### src/rtl/uart_rx_os16_if.sv
// Host-side byte handshake and error pulses of the 16x-oversampling UART receiver.
// master = receiver (produces bytes), slave = consumer (register/FIFO logic).
interface uart_rx_os16_if;
    logic [7:0] rx_data;
    logic       rx_valid;
    logic       rx_ready;
    logic       frame_err;
    logic       overrun;
    logic       parity_err;

    modport master (
        output rx_data,
        output rx_valid,
        output frame_err,
        output overrun,
        output parity_err,
        input  rx_ready
    );

    modport slave (
        input  rx_data,
        input  rx_valid,
        input  frame_err,
        input  overrun,
        input  parity_err,
        output rx_ready
    );
endinterface

### src/rtl/uart_rx_os16.sv
// UART receiver: 2-flop rx synchroniser, per-baud 16x tick generator, 8N1 deserialiser with handshake.
// Define UART_RX_PARITY_EN to receive 8E1 frames and drive parity_err.
module uart_rx_os16 #(
    parameter int unsigned CLK_HZ = 50_000_000,
    parameter int unsigned OS     = 16
) (
    input  logic           clk,
    input  logic           rst,
    input  logic [1:0]     baud_sel,
    input  logic           rx,
    uart_rx_os16_if.master bus
);
    // Rounded clocks per oversampling tick for each baud rate
    localparam int unsigned DIV_1200 = (CLK_HZ + 1200 * OS / 2) / (1200 * OS);
    localparam int unsigned DIV_2400 = (CLK_HZ + 2400 * OS / 2) / (2400 * OS);
    localparam int unsigned DIV_4800 = (CLK_HZ + 4800 * OS / 2) / (4800 * OS);
    localparam int unsigned DIV_9600 = (CLK_HZ + 9600 * OS / 2) / (9600 * OS);
    localparam int unsigned TW       = $clog2(DIV_1200 + 1);
    localparam int unsigned OSW      = $clog2(OS);
    localparam logic [OSW-1:0] OS_MID  = OSW'(OS / 2 - 1);
    localparam logic [OSW-1:0] OS_LAST = OSW'(OS - 1);

    typedef enum logic [2:0] {
        IDLE,
        START,
        DATA,
`ifdef UART_RX_PARITY_EN
        PARITY,
`endif
        STOP,
        BREAK
    } state_t;

    state_t         state_q, state_d;
    logic           rx_meta, rxs;
    logic [1:0]     baud_q, baud_d;
    logic [TW-1:0]  tick_q, tick_d;
    logic [TW-1:0]  div_m1;
    logic           tick_c;
    logic [OSW-1:0] os_q, os_d;
    logic [2:0]     bit_q, bit_d;
    logic [7:0]     shift_q, shift_d;
    logic [7:0]     data_q, data_d;
    logic           valid_q, valid_d;
    logic           ferr_q, ferr_d;
    logic           ovr_q, ovr_d;
`ifdef UART_RX_PARITY_EN
    logic           par_q, par_d;
    logic           perr_q, perr_d;
`endif

    // Terminal count of the tick counter for the baud latched at the start edge
    always_comb begin
        case (baud_q)
            2'b00:   div_m1 = TW'(DIV_1200 - 1);
            2'b01:   div_m1 = TW'(DIV_2400 - 1);
            2'b10:   div_m1 = TW'(DIV_4800 - 1);
            default: div_m1 = TW'(DIV_9600 - 1);
        endcase
    end

    assign tick_c = (tick_q == div_m1);

    // Next-state, datapath and output pulse logic
    always_comb begin
        state_d = state_q;
        baud_d  = baud_q;
        tick_d  = tick_q;
        os_d    = os_q;
        bit_d   = bit_q;
        shift_d = shift_q;
        data_d  = data_q;
        valid_d = valid_q & ~bus.rx_ready;
        ferr_d  = 1'b0;
        ovr_d   = 1'b0;
`ifdef UART_RX_PARITY_EN
        par_d   = par_q;
        perr_d  = 1'b0;
`endif
        if (state_q != IDLE) begin
            tick_d = tick_c ? '0 : tick_q + TW'(1);
        end

        case (state_q)
            IDLE: begin
                tick_d = '0;
                os_d   = '0;
                bit_d  = '0;
                if (!rxs) begin
                    baud_d  = baud_sel;
                    state_d = START;
                end
            end
            START: begin
                if (tick_c) begin
                    if (os_q == OS_MID) begin
                        os_d    = '0;
                        state_d = rxs ? IDLE : DATA;
                    end else begin
                        os_d = os_q + OSW'(1);
                    end
                end
            end
            DATA: begin
                if (tick_c) begin
                    os_d = (os_q == OS_LAST) ? '0 : os_q + OSW'(1);
                    if (os_q == OS_LAST) begin
                        shift_d = {rxs, shift_q[7:1]};
                        bit_d   = bit_q + 3'd1;
                        if (bit_q == 3'd7) begin
`ifdef UART_RX_PARITY_EN
                            state_d = PARITY;
`else
                            state_d = STOP;
`endif
                        end
                    end
                end
            end
`ifdef UART_RX_PARITY_EN
            PARITY: begin
                if (tick_c) begin
                    os_d = (os_q == OS_LAST) ? '0 : os_q + OSW'(1);
                    if (os_q == OS_LAST) begin
                        par_d   = rxs;
                        state_d = STOP;
                    end
                end
            end
`endif
            STOP: begin
                if (tick_c) begin
                    os_d = (os_q == OS_LAST) ? '0 : os_q + OSW'(1);
                    if (os_q == OS_LAST) begin
                        if (rxs) begin
                            // Overwrite even if the previous byte is unread
                            data_d  = shift_q;
                            valid_d = 1'b1;
                            ovr_d   = valid_q & ~bus.rx_ready;
`ifdef UART_RX_PARITY_EN
                            perr_d  = (^shift_q) != par_q;
`endif
                            state_d = IDLE;
                        end else begin
                            ferr_d  = 1'b1;
                            state_d = BREAK;
                        end
                    end
                end
            end
            BREAK: begin
                if (rxs) begin
                    state_d = IDLE;
                end
            end
            default: state_d = IDLE;
        endcase
    end

    // State and datapath registers, synchronous active-high reset
    always_ff @(posedge clk) begin
        if (rst) begin
            state_q <= IDLE;
            rx_meta <= 1'b1;
            rxs     <= 1'b1;
            baud_q  <= 2'b00;
            tick_q  <= '0;
            os_q    <= '0;
            bit_q   <= 3'd0;
            shift_q <= 8'h00;
            data_q  <= 8'h00;
            valid_q <= 1'b0;
            ferr_q  <= 1'b0;
            ovr_q   <= 1'b0;
`ifdef UART_RX_PARITY_EN
            par_q   <= 1'b0;
            perr_q  <= 1'b0;
`endif
        end else begin
            state_q <= state_d;
            rx_meta <= rx;
            rxs     <= rx_meta;
            baud_q  <= baud_d;
            tick_q  <= tick_d;
            os_q    <= os_d;
            bit_q   <= bit_d;
            shift_q <= shift_d;
            data_q  <= data_d;
            valid_q <= valid_d;
            ferr_q  <= ferr_d;
            ovr_q   <= ovr_d;
`ifdef UART_RX_PARITY_EN
            par_q   <= par_d;
            perr_q  <= perr_d;
`endif
        end
    end

    assign bus.rx_data   = data_q;
    assign bus.rx_valid  = valid_q;
    assign bus.frame_err = ferr_q;
    assign bus.overrun   = ovr_q;
`ifdef UART_RX_PARITY_EN
    assign bus.parity_err = perr_q;
`else
    assign bus.parity_err = 1'b0;
`endif
endmodule

### src/flat_wrapper.sv
// flat-port wrapper written by rule: the top's interface ports become plain ports
module uart_rx_os16_flat 
#(
    parameter int unsigned CLK_HZ = 50_000_000,
    parameter int unsigned OS     = 16
)
  (clk, rst, baud_sel, rx, bus_rx_data, bus_rx_valid, bus_frame_err, bus_overrun, bus_parity_err, bus_rx_ready);
  uart_rx_os16_if bus_i ();
  input  logic clk;
  input  logic rst;
  input  logic [1:0] baud_sel;
  input  logic rx;
  output wire logic [$bits(bus_i.rx_data)-1:0] bus_rx_data;
  output wire logic [$bits(bus_i.rx_valid)-1:0] bus_rx_valid;
  output wire logic [$bits(bus_i.frame_err)-1:0] bus_frame_err;
  output wire logic [$bits(bus_i.overrun)-1:0] bus_overrun;
  output wire logic [$bits(bus_i.parity_err)-1:0] bus_parity_err;
  input wire logic [$bits(bus_i.rx_ready)-1:0] bus_rx_ready;
  assign bus_rx_data = bus_i.rx_data;
  assign bus_rx_valid = bus_i.rx_valid;
  assign bus_frame_err = bus_i.frame_err;
  assign bus_overrun = bus_i.overrun;
  assign bus_parity_err = bus_i.parity_err;
  assign bus_i.rx_ready = bus_rx_ready;
  uart_rx_os16 #(.CLK_HZ(CLK_HZ), .OS(OS)) u_core (.clk(clk), .rst(rst), .baud_sel(baud_sel), .rx(rx), .bus(bus_i));
endmodule
### config.mk
export PLATFORM = ihp-sg13g2
export DESIGN_NAME = uart_rx_os16_flat
export DESIGN_NICKNAME = d
export VERILOG_FILES = /design/src/rtl/uart_rx_os16_if.sv /design/src/rtl/uart_rx_os16.sv /design/src/flat_wrapper.sv
export SDC_FILE = /design/constraint.sdc
export NUM_CORES = 1
export LEC_CHECK = 0
export ABC_AREA = 1
export BUFFER_PORTS_ARGS = -buffer_cell sg13g2_buf_2
export CAP_MARGIN = 25
export CORE_ASPECT_RATIO = 0.7
export CORE_UTILIZATION = 40
export CTS_CLUSTER_DIAMETER = 40
export DETAILED_ROUTE_END_ITERATION = 7
export PLACE_DENSITY = 0.61
export REMOVE_ABC_BUFFERS = 1
export SYNTH_ARGS = -nofsm -noshare
export SYNTH_HDL_FRONTEND = slang
export SYNTH_SLANG_ARGS = --single-unit
### constraint.sdc
create_clock -name clk -period 1.8 [get_ports clk]
set_input_delay 0.18 -clock clk [delete_from_list [all_inputs] [get_ports clk]]
set_output_delay 0.18 -clock clk [all_outputs]
set_load 0.01 [all_outputs]
==> results.tsv, run 1 <==
stage	metric	value	unit
sta	drv_fanout	0	
layout	drive_gt1_share	12.3	%
global_route	grtUsageTotal	5.08	%
die	rows	21	
critical_path	startpoint_type	flop	
sta	setup-violations-final	0	
sta	hold_viol_final	0	
die	die_w	155	um
yosys	synth_cell_types	26	
clock_network	cts_setup_buffers	0	
sta	slew_viol_final	0	
sta	finalSetupTns	0	ns
layout	area_growth	15.0	%
yosys	avgSynthCellArea	15.2	sq um
die	pin_count	18	
clock_network	cts-root-buf	buf_4	
critical_path	worstPathMaxFanout	8	
die	die_h	119	um
clock_network	post_cts_resize_count	0	
global_route	grt_max_degree	9	
die	tap_cells	0	
critical_path	rr_startpoint	u_core.baud_q[0]	
detailed_routing	routed_wl	6.18	mm
detailed_routing	wl_per_cell	18.1	um
power	p_int	1650	uW
layout	finalInstanceArea	4660	sq um
detailed_routing	drt-metal2-wl	3.04	mm
worst_hold_path	holdCritPathClass	primary input to flop	
die	dieArea	18500	sq um
detailed_routing	metal3_wirelength	3.08	mm
layout	fill_cells	567	
clock_network	cts_max_level	3	
global_route	grt_pass1_wl	10.4	mm
detailed_routing	drtAntennaViolNets	0	
detailed_routing	vias	1786	
yosys	yosysMostFrequentCell	dfrbpq_1	
run_status	status	completed	
clock_network	clock_latency	0.23	ns
sta	skew	0.00796	ns
yosys	yosysWarningCount	1	
critical_path	cp.arrival	1.64	ns
global_route	grt-ovfl-total	0	
clock_network	cts_made_buffers	9	
critical_path	path_buf_inv	2	
job	maxCapViolations	0	
critical_path	crit_chain	inv_8 -> nor2_2 -> nand3_1 -> nand2_1 -> nand3_1 -> nor2_2 -> nand2_2 -> nor3_2 -> buf_1 -> o21ai_1 -> a21oi_1	
clock_network	cts.hold.buffers_added	0	
power	p_seq_share	69.7	%
sta	hold_slack	0.104	ns
yosys	yosysTopAreaCellShare	54.5	%
yosys	synth_area	4050	sq um
critical_path	endpoint_kind	flop	
yosys	yosys.area.top_type	dfrbpq_1	
sta	min_period	1.54	ns
placed_design	dp_hpwl	4.68	mm
power	comb_power_share	9.9	%
sta	post-route-period-util	85.5	%
yosys	synth_top_flop_cell	dfrbpq_1	
clock_network	clock-sinks	45	
detailed_routing	firstDrtPassIters	4	
critical_path	criticalPathCategory	flop to flop	
yosys	ys_ff_latch	45	
critical_path	critical_path.max_stage_delay	0.29	ns
global_route	antenna_found_initial	0	
power	p_per_area	436	nW/um^2
power	power.switching	381	uW
detailed_routing	drt_iter0_markers	95	
power	clockPowerShare	20.3	%
power	p_sw_share	18.8	%
layout	antenna_cells	0	
clock_network	cts_tree	built	
placed_design	place_area	4510	sq um
sta	worst_pin_slew	0.214	ns
critical_path	crit_start	u_core.baud_q[0]	
sta	rsz0062_at_grt	no	
clock_network	clk_pin_slew	0.05	ns
detailed_routing	routed-wl-metal4	55	um
power	p_leak	0.317	uW
placed_design	routabilityCongestion	0.458	
clock_network	cts_buffer_depth	2	
placed_design	io_buffer_count	16	
sta	max_slew_margin	91.5	%
die	core	9490	sq um
critical_path	crit_required	1.91	ns
critical_path	cp_slowest_cell	dfrbpq_1	
sta	fmax	650	MHz
layout	final_util	49.1	%
detailed_routing	viasPerCell	5.24	
yosys	synthTopCellsByCount	dfrbpq_1 (45), inv_1 (42), a21oi_1 (39)	
yosys	synthTopCellsByArea	dfrbpq_1 (54%), a21oi_1 (8.7%), inv_1 (5.6%)	
global_route	grt_pass1_vias	1839	
worst_hold_path	min_from	rx	
detailed_routing	drc	0	
layout	fin_nets	346	
power	peakVddDrop	10.1	mV
critical_path	cp_top_family	simple AND/OR/NAND/NOR gates	
yosys	syn_inst	267	
die	start_util	42.7	%
yosys	yosysSeqAreaShare	54.5	%
## area by class of cell
class                   instances  area (sq um)  area share (%)
multi-input cells             170          1510            32.4
tie cells                      46           334            7.17
repair buffers                 24           203            4.36
clock buffers                   9           131            2.81
inverters                      44           258            5.53
flip-flops and latches         45          2200            47.4
clock inverters                 3          16.3           0.351
## through the flow
| step | cells | worst slack [ns] | power [uW] |
|---|---|---|---|
| after floorplan | 305 | 0.428 | 1580 |
| after global placement | 329 | 0.301 | 1630 |
| after detailed placement | 329 | 0.281 | 1630 |
| after CTS | 341 | 0.249 | 2040 |
| after global routing | 341 | 0.0901 | 2110 |
| final | 341 | 0.261 | 2030 |
## flip-flops by register name, summed over array words and instances, names as in the netlist
name and flops:
u_core.baud_q 2, u_core.bit_q 3, u_core.bus.frame_err 1, u_core.bus.overrun 1
u_core.bus.rx_data 8, u_core.bus.rx_valid 1, u_core.os_q 4, u_core.rx_meta 1
u_core.rxs 1, u_core.shift_q 8, u_core.state_q 3, u_core.tick_q 12
## layer usage
layer,GRT usage (%),share of wire [%]
Metal2,11.6,49
Metal3,9.02,50
Metal4,0,0.89
Metal5,0,0
## power by group through the flow
stage / logic, uW / clock network (uW) / registers [uW]
5_1_grt: 231 / 465 / 1420
3_5_place_dp: 196 / 0 / 1430
3_3_place_gp: 197 / 0 / 1430
2_1_floorplan: 154 / 0 / 1420
4_1_cts: 199 / 425 / 1410
6_report: 201 / 413 / 1410
## worst paths after layout
path	end	slack (ns)	cells after the start
hold / removal	u_core.rx_meta	0.10	2
setup reg to reg	u_core.bus.rx_data[4]	0.26	11
hold reg to reg	u_core.rxs	0.28	1
setup / recovery	u_core.bus.rx_data[4]	0.26	11
## logic make-up (layout without fill, tap and decap cells)
family          Yosys count  in the layout  synth area share [%]
flops                    45             45                  54.5
xor+xnor                  1              1                 0.359
buf+inv                  50             80                  7.89
other cells               2             46                 0.359
simple gates            104            104                  22.2
compound gates           65             65                  14.7
## cell usage in the layout, fill, tap and decap left out
cell type,instances
inv_1,45
dfrbpq_1,45
tiehi,45
a21oi_1,39
nand2_1,25
nor2_1,24
o21ai_1,24
buf_2,16
nor3_1,14
nand3_1,11
nor2_2,10
buf_4,9
buf_1,8
nor2b_1,7
nand2b_1,4
nand2_2,3
nor3_2,2
a21o_1,2
inv_8,1
inv_4,1
xor2_1,1
or2_1,1
nand3b_1,1
nor4_1,1
and2_1,1
tielo,1
(Power assumes the default switching activity.)
==> run 2: changes to the inputs <==
==> constraint.sdc (replaced) <==
create_clock -name clk -period 1.6 [get_ports clk]
set_input_delay 0.16 -clock clk [delete_from_list [all_inputs] [get_ports clk]]
set_output_delay 0.16 -clock clk [all_outputs]
set_load 0.01 [all_outputs]
==> run 2 against run 1 <==
Total power up 12%; register-to-register slack lost 0.13 ns; flip-flop and latch count stayed put; fmax is 4.9% higher; largest cell class unchanged; sequential share of layout area is 0.83 points lower; critical endpoint is now u_core.bus.rx_data[3]; setup slack worse by 0.13 ns.
==> results.tsv, run 2 (synthesized netlist as in run 1, its figures left out) <==
stage	metric	value	unit	change
detailed_routing	drc	0		unchanged
sta	fmax	682	MHz	+4.9%
sta	hold_viol_final	0		unchanged
detailed_routing	vias	1794		+0.45%
power	power.total	2280	uW	+12%
critical_path	endpoint_kind	flop		
critical_path	worstPathMaxFanout	7		-1
die	rows	21		unchanged
detailed_routing	wl_per_cell	17.9	um	-1.1%
global_route	grt_pass1_wl	10.2	mm	-1.7%
global_route	metal2_usage	10.8	%	-0.83 points
global_route	grt-ovfl-total	0		unchanged
global_route	grtUsagemetal3	9.27	%	+0.25 points
die	die_h	119	um	unchanged
clock_network	clk_pin_slew	0.05	ns	about the same
clock_network	cts_tree	built		
run_status	status	completed		
detailed_routing	routed_wl	6.31	mm	+2.1%
sta	min_period	1.47	ns	-0.0718 ns
critical_path	r2r_end	u_core.bus.rx_data[3]		
sta	setup-violations-final	0		unchanged
sta	max_slew_margin	92.1	%	+0.60 points
global_route	grt_max_degree	9		unchanged
worst_hold_path	holdCritPathClass	primary input to flop		
layout	drive_gt1_share	13.6	%	+1.3 points
critical_path	crit_required	1.70	ns	-0.21 ns
clock_network	cts-root-buf	buf_4		
global_route	grtUsageTotal	4.97	%	-0.11 points
global_route	top_usage_layer	Metal2		
global_route	use_metal4	0	%	unchanged
clock_network	cts_made_buffers	9		unchanged
power	p_leak	0.310	uW	-2.1%
worst_hold_path	min_from	rx		
layout	finalInstanceArea	4750	sq um	+1.9%
critical_path	cp.arrival	1.57	ns	-0.07 ns
critical_path	rr_startpoint	u_core.baud_q[1]		
placed_design	place_area	4530	sq um	+0.40%
layout	area_growth	17.3	%	
worst_hold_path	hold-path-endpoint	u_core.rx_meta		
clock_network	cts_buffer_depth	2		unchanged
placed_design	io_buffer_count	16		unchanged
critical_path	criticalPathCategory	flop to flop		
clock_network	cts_max_level	3		unchanged
placed_design	dp_hpwl	4.75	mm	+1.6%
die	tap_cells	0		unchanged
clock_network	clock-sinks	45		unchanged
global_route	antenna_found_initial	0		unchanged
critical_path	rrSetupSlack	0.13	ns	-0.13 ns
die	core	9490	sq um	unchanged
layout	regMostFlops	u_core.tick_q		
die	die_w	155	um	unchanged
placed_design	routabilityCongestion	0.454		-0.87%
die	start_util	42.7	%	unchanged
layout	instances_no_fill	352		+3.2%
detailed_routing	viasPerCell	5.10		-2.7%
layout	antenna_cells	0		unchanged
critical_path	reg2regPathDepth	11		unchanged
job	maxCapViolations	0		unchanged
global_route	grt_pass1_vias	1838		-0.054%
clock_network	clock_latency	0.23	ns	about the same
detailed_routing	firstDrtPassIters	4		unchanged
sta	post-route-period-util	91.7	%	+6.2 points
placed_design	place_inst	331		+0.61%
power	peakVddDrop	8.15	mV	-20%
clock_network	cts.hold.buffers_added	0		unchanged
detailed_routing	drt_iter0_markers	103		+8.4%
die	dieArea	18500	sq um	unchanged
worst_hold_path	min_delay_path_depth	2		unchanged
die	pin_count	18		unchanged
sta	worst_pin_slew	0.199	ns	-0.0150 ns
critical_path	startpoint_type	flop		
layout	final_cell_mix	inv_1 (45), tiehi (45), dfrbpq_1 (43)		
layout	largest_register_ffs	12		unchanged
sta	hold_slack	0.0919	ns	-0.0120 ns
power	p_per_area	479	nW/um^2	+10%
sta	drv_fanout	0		unchanged
layout	fin_nets	357		+3.2%
sta	skew	0.00848	ns	+0.000525 ns
detailed_routing	drtAntennaViolNets	0		unchanged
sta	slew_viol_final	0		unchanged
## run 2: critical path, cell delays in order, from the launching register on
cell      delay, ns
dfrbpq_1       0.27
inv_4          0.06
nand2_2        0.04
nand3_1        0.08
nand2_1        0.04
nand3_1        0.11
nor2_2         0.11
nand2_2        0.10
nor3_2         0.20
buf_2          0.16
o21ai_1        0.07
a21oi_1        0.08
## run 2: metrics by stage
step | setup WS, ns | utilization (%) | setup TNS [ns]
floorplan | 0.228 | - | 0
global placement | 0.143 | 47.7 | 0
detailed placement | 0.104 | 47.7 | 0
CTS | 0.0796 | 49.3 | 0
global route | -0.0218 | 50.0 | -0.0218
finish | 0.133 | 50.0 | 0
## run 2: worst max-delay path by stage
stage                     slack, ns  cells past startpoint        startpoint               endpoint
after floorplan                0.23                      9  u_core.baud_q[0]    u_core.bus.rx_valid
after global placement         0.14                     11  u_core.baud_q[0]  u_core.bus.rx_data[1]
after detailed placement       0.10                     11  u_core.baud_q[0]  u_core.bus.rx_data[3]
after CTS                      0.08                     11  u_core.baud_q[0]  u_core.bus.rx_data[3]
after global routing          -0.02                     11  u_core.tick_q[1]  u_core.bus.rx_data[3]
final                          0.13                     11  u_core.baud_q[1]  u_core.bus.rx_data[3]
## run 2: repair_timing
| item | 4_1_cts | 5_1_grt |
|---|---|---|
| gates resized for setup | 0 | 4 |
| endpoints found under the hold margin | 0 | 0 |
| endpoints found under the setup margin | 0 | 14 |
| setup buffers | 0 | 9 |
## run 2: final cells by class
type	instances	area, sq um
fillers	568	4740
flip-flops and latches	45	2210
multi-input cells	170	1510
tie cells	46	334
repair buffers	35	290
inverters	44	258
clock buffers	9	131
clock inverters	3	16.3
## run 2: layer usage
metal   routed length, um  part of all wire (%)
Metal5                  0                     0
Metal2               3110                    49
Metal4                 72                   1.1
Metal3               3130                    50
## run 2: where the power goes
group / internal [uW] / total (uW) / switching, uW
Sequential: 1560 / 1590 / 33.6
Combinational: 82.9 / 223 / 140
Clock: 212 / 461 / 248
Total: 1850 / 2280 / 422
==> run 3: changes to the inputs <==
--- a/config.mk
+++ b/config.mk
@@ -7,7 +7,7 @@
 export LEC_CHECK = 0
 export ABC_AREA = 1
 export BUFFER_PORTS_ARGS = -buffer_cell sg13g2_buf_2
-export CAP_MARGIN = 25
+export CAP_MARGIN = 30
 export CORE_ASPECT_RATIO = 0.7
 export CORE_UTILIZATION = 40
 export CTS_CLUSTER_DIAMETER = 40
==> constraint.sdc (replaced) <==
create_clock -name clk -period 1.61 [get_ports clk]
set_input_delay 0.161 -clock clk [delete_from_list [all_inputs] [get_ports clk]]
set_output_delay 0.161 -clock clk [all_outputs]
set_load 0.01 [all_outputs]
==> run 3 against run 2 <==
Non-clock buffer count rose by 2; utilization rose by 0.27 points; sequential share of layout area fell by 0.13 points; critical path depth did not move; setup slack improved by 0.023 ns; flip-flop and latch count did not move; fmax rose by 0.91%; critical endpoint is now u_core.bus.rx_data[1]; routed wire length rose by 0.29%; via count rose by 1.4%.
==> results.tsv, run 3 (synthesized netlist as in run 1, its figures left out) <==
stage	metric	value	unit	change
run_status	status	completed		
placed_design	routabilityCongestion	0.454		unchanged
global_route	grt-ovfl-total	0		unchanged
detailed_routing	drtAntennaViolNets	0		unchanged
layout	finalInstanceArea	4770	sq um	+0.54%
power	p_sw_share	18.7	%	+0.19 points
sta	drv_fanout	0		unchanged
global_route	grt_pass1_wl	10.3	mm	+1.2%
layout	instances_no_fill	354		+0.57%
layout	final_util	50.3	%	+0.27 points
die	core	9490	sq um	unchanged
sta	min_period	1.45	ns	-0.0132 ns
layout	layout_commonest_cell	tiehi		
detailed_routing	firstDrtPassIters	4		unchanged
critical_path	endpoint_kind	flop		
layout	drive_gt1_share	14.4	%	+0.77 points
job	maxCapViolations	0		unchanged
detailed_routing	wl_per_cell	17.9	um	-0.28%
sta	hold_viol_final	0		unchanged
clock_network	clock-sinks	45		unchanged
detailed_routing	drt-metal2-wl	3.15	mm	+1.3%
critical_path	crit_required	1.72	ns	+0.02 ns
clock_network	clk_pin_slew	0.04	ns	about the same
critical_path	cp_top_family	simple AND/OR/NAND/NOR gates		
clock_network	clock_latency	0.24	ns	about the same
critical_path	path_buf_inv	2		unchanged
sta	worst_pin_slew	0.225	ns	+0.0258 ns
detailed_routing	vias	1819		+1.4%
power	peakVddDrop	5.93	mV	-27%
die	start_util	42.7	%	unchanged
power	clockPowerShare	20.3	%	about the same
power	power.switching	426	uW	+0.96%
detailed_routing	drc	0		unchanged
sta	hold_slack	0.0892	ns	-0.00266 ns
power	p_seq_share	69.7	%	-0.3 points
detailed_routing	viasPerCell	5.14		+0.82%
clock_network	cts_max_level	3		unchanged
detailed_routing	metal3_wirelength	3.17	mm	+1.4%
placed_design	dp_hpwl	4.75	mm	about the same
clock_network	cts.hold.buffers_added	0		unchanged
layout	final_cell_mix	tiehi (45), inv_1 (44), dfrbpq_1 (40)		
clock_network	cts-root-buf	buf_4		
global_route	antenna_found_initial	0		unchanged
clock_network	cts_made_buffers	9		unchanged
die	tap_cells	0		unchanged
layout	largest_register_ffs	12		unchanged
critical_path	worstPathMaxFanout	6		-1
clock_network	cts_tree	built		
detailed_routing	routed-wl-metal4	7	um	-90%
clock_network	cts_buffer_depth	2		unchanged
power	comb_power_share	10.1	%	+0.3 points
power	p_per_area	477	nW/um^2	-0.59%
layout	area_growth	17.9	%	
sta	max_slew_margin	91.0	%	-1.0 points
critical_path	criticalPathCategory	flop to flop		
die	rows	21		unchanged
sta	slew_viol_final	0		unchanged
critical_path	cp_slowest_cell	dfrbpq_2		
sta	skew	0.00948	ns	+0.000994 ns
sta	fmax	688	MHz	+0.91%
layout	fill_cells	550		-3.2%
critical_path	startpoint_type	flop		
critical_path	cp.arrival	1.56	ns	about the same
die	die_w	155	um	unchanged
layout	regMostFlops	u_core.tick_q		
die	die_h	119	um	unchanged
global_route	grtUsageTotal	5.02	%	+0.043 points
die	dieArea	18500	sq um	unchanged
global_route	grt_max_degree	9		unchanged
power	p_int	1850	uW	-0.29%
placed_design	place_area	4530	sq um	unchanged
layout	fin_nets	359		+0.56%
detailed_routing	drt_iter0_markers	119		+16%
critical_path	crit_chain	buf_4 -> nor3_1 -> a21oi_1 -> nor2_1 -> nand2_2 -> nor2_2 -> nand2_2 -> nor3_2 -> buf_1 -> o21ai_1 -> a21oi_1		
worst_hold_path	holdCritPathClass	primary input to flop		
power	p_leak	0.312	uW	+0.70%
sta	finalSetupTns	0	ns	unchanged
sta	setup-violations-final	0		unchanged
detailed_routing	routed_wl	6.32	mm	+0.29%
placed_design	place_inst	331		unchanged
global_route	grt_pass1_vias	1883		+2.4%
sta	post-route-period-util	90.3	%	-1.4 points
placed_design	io_buffer_count	16		unchanged
layout	antenna_cells	0		unchanged
die	pin_count	18		unchanged
critical_path	critical_path.max_stage_delay	0.23	ns	-0.04 ns
-- run 3: cell count changes in the layout (fill, tap and decap cells not counted), sizes merged --
cell  before  now
buf       44   46
-- run 3: final cells by class --
| cell class | instances | area, sq um | area share [%] |
|---|---|---|---|
| Multi-Input combinational cell | 170 | 1510 | 31.6 |
| Sequential cell | 45 | 2210 | 46.4 |
| Clock buffer | 9 | 131 | 2.74 |
| Clock inverter | 3 | 16.3 | 0.342 |
| Tie cell | 46 | 334 | 7.00 |
| Inverter | 44 | 259 | 5.44 |
| Timing Repair Buffer | 37 | 308 | 6.46 |
-- run 3: power by group through the flow --
stage	registers, uW	logic (uW)	clock network (uW)
floorplan	1590	172	0
global placement	1600	221	0
detailed placement	1600	220	0
CTS	1580	220	481
global route	1590	258	525
finish	1580	229	461
-- run 3: metal layers --
metal	share of wire, %	global-route usage, %	vias up
Metal3	50	9.33	4
Metal4	0.11	0	0
Metal5	0	0	-
Metal1	-	-	1025
Metal2	50	10.9	790
-- run 3: what timing repair did --
action,in CTS,in global routing
setup buffers,0,11
resized for setup,0,6
endpoints found under the setup margin,0,15
-- run 3: path summary, 6_finish.rpt --
check,slack (ns),end,cells past startpoint,from
worst max-delay path,0.16,u_core.bus.rx_data[1],11,u_core.baud_q[0]
worst min-delay path,0.09,u_core.rx_meta,2,rx
worst max register to register,0.16,u_core.bus.rx_data[1],11,u_core.baud_q[0]
worst min register to register,0.27,u_core.rxs,1,u_core.rx_meta
-- run 3: per-stage QoR --
| stage | setup WS (ns) | power [uW] |
|---|---|---|
| after CTS | 0.0776 | 2280 |
| after detailed placement | 0.103 | 1820 |
| after floorplan | 0.238 | 1760 |
| final | 0.157 | 2270 |
| after global placement | 0.153 | 1820 |
| after global routing | -0.0190 | 2370 |
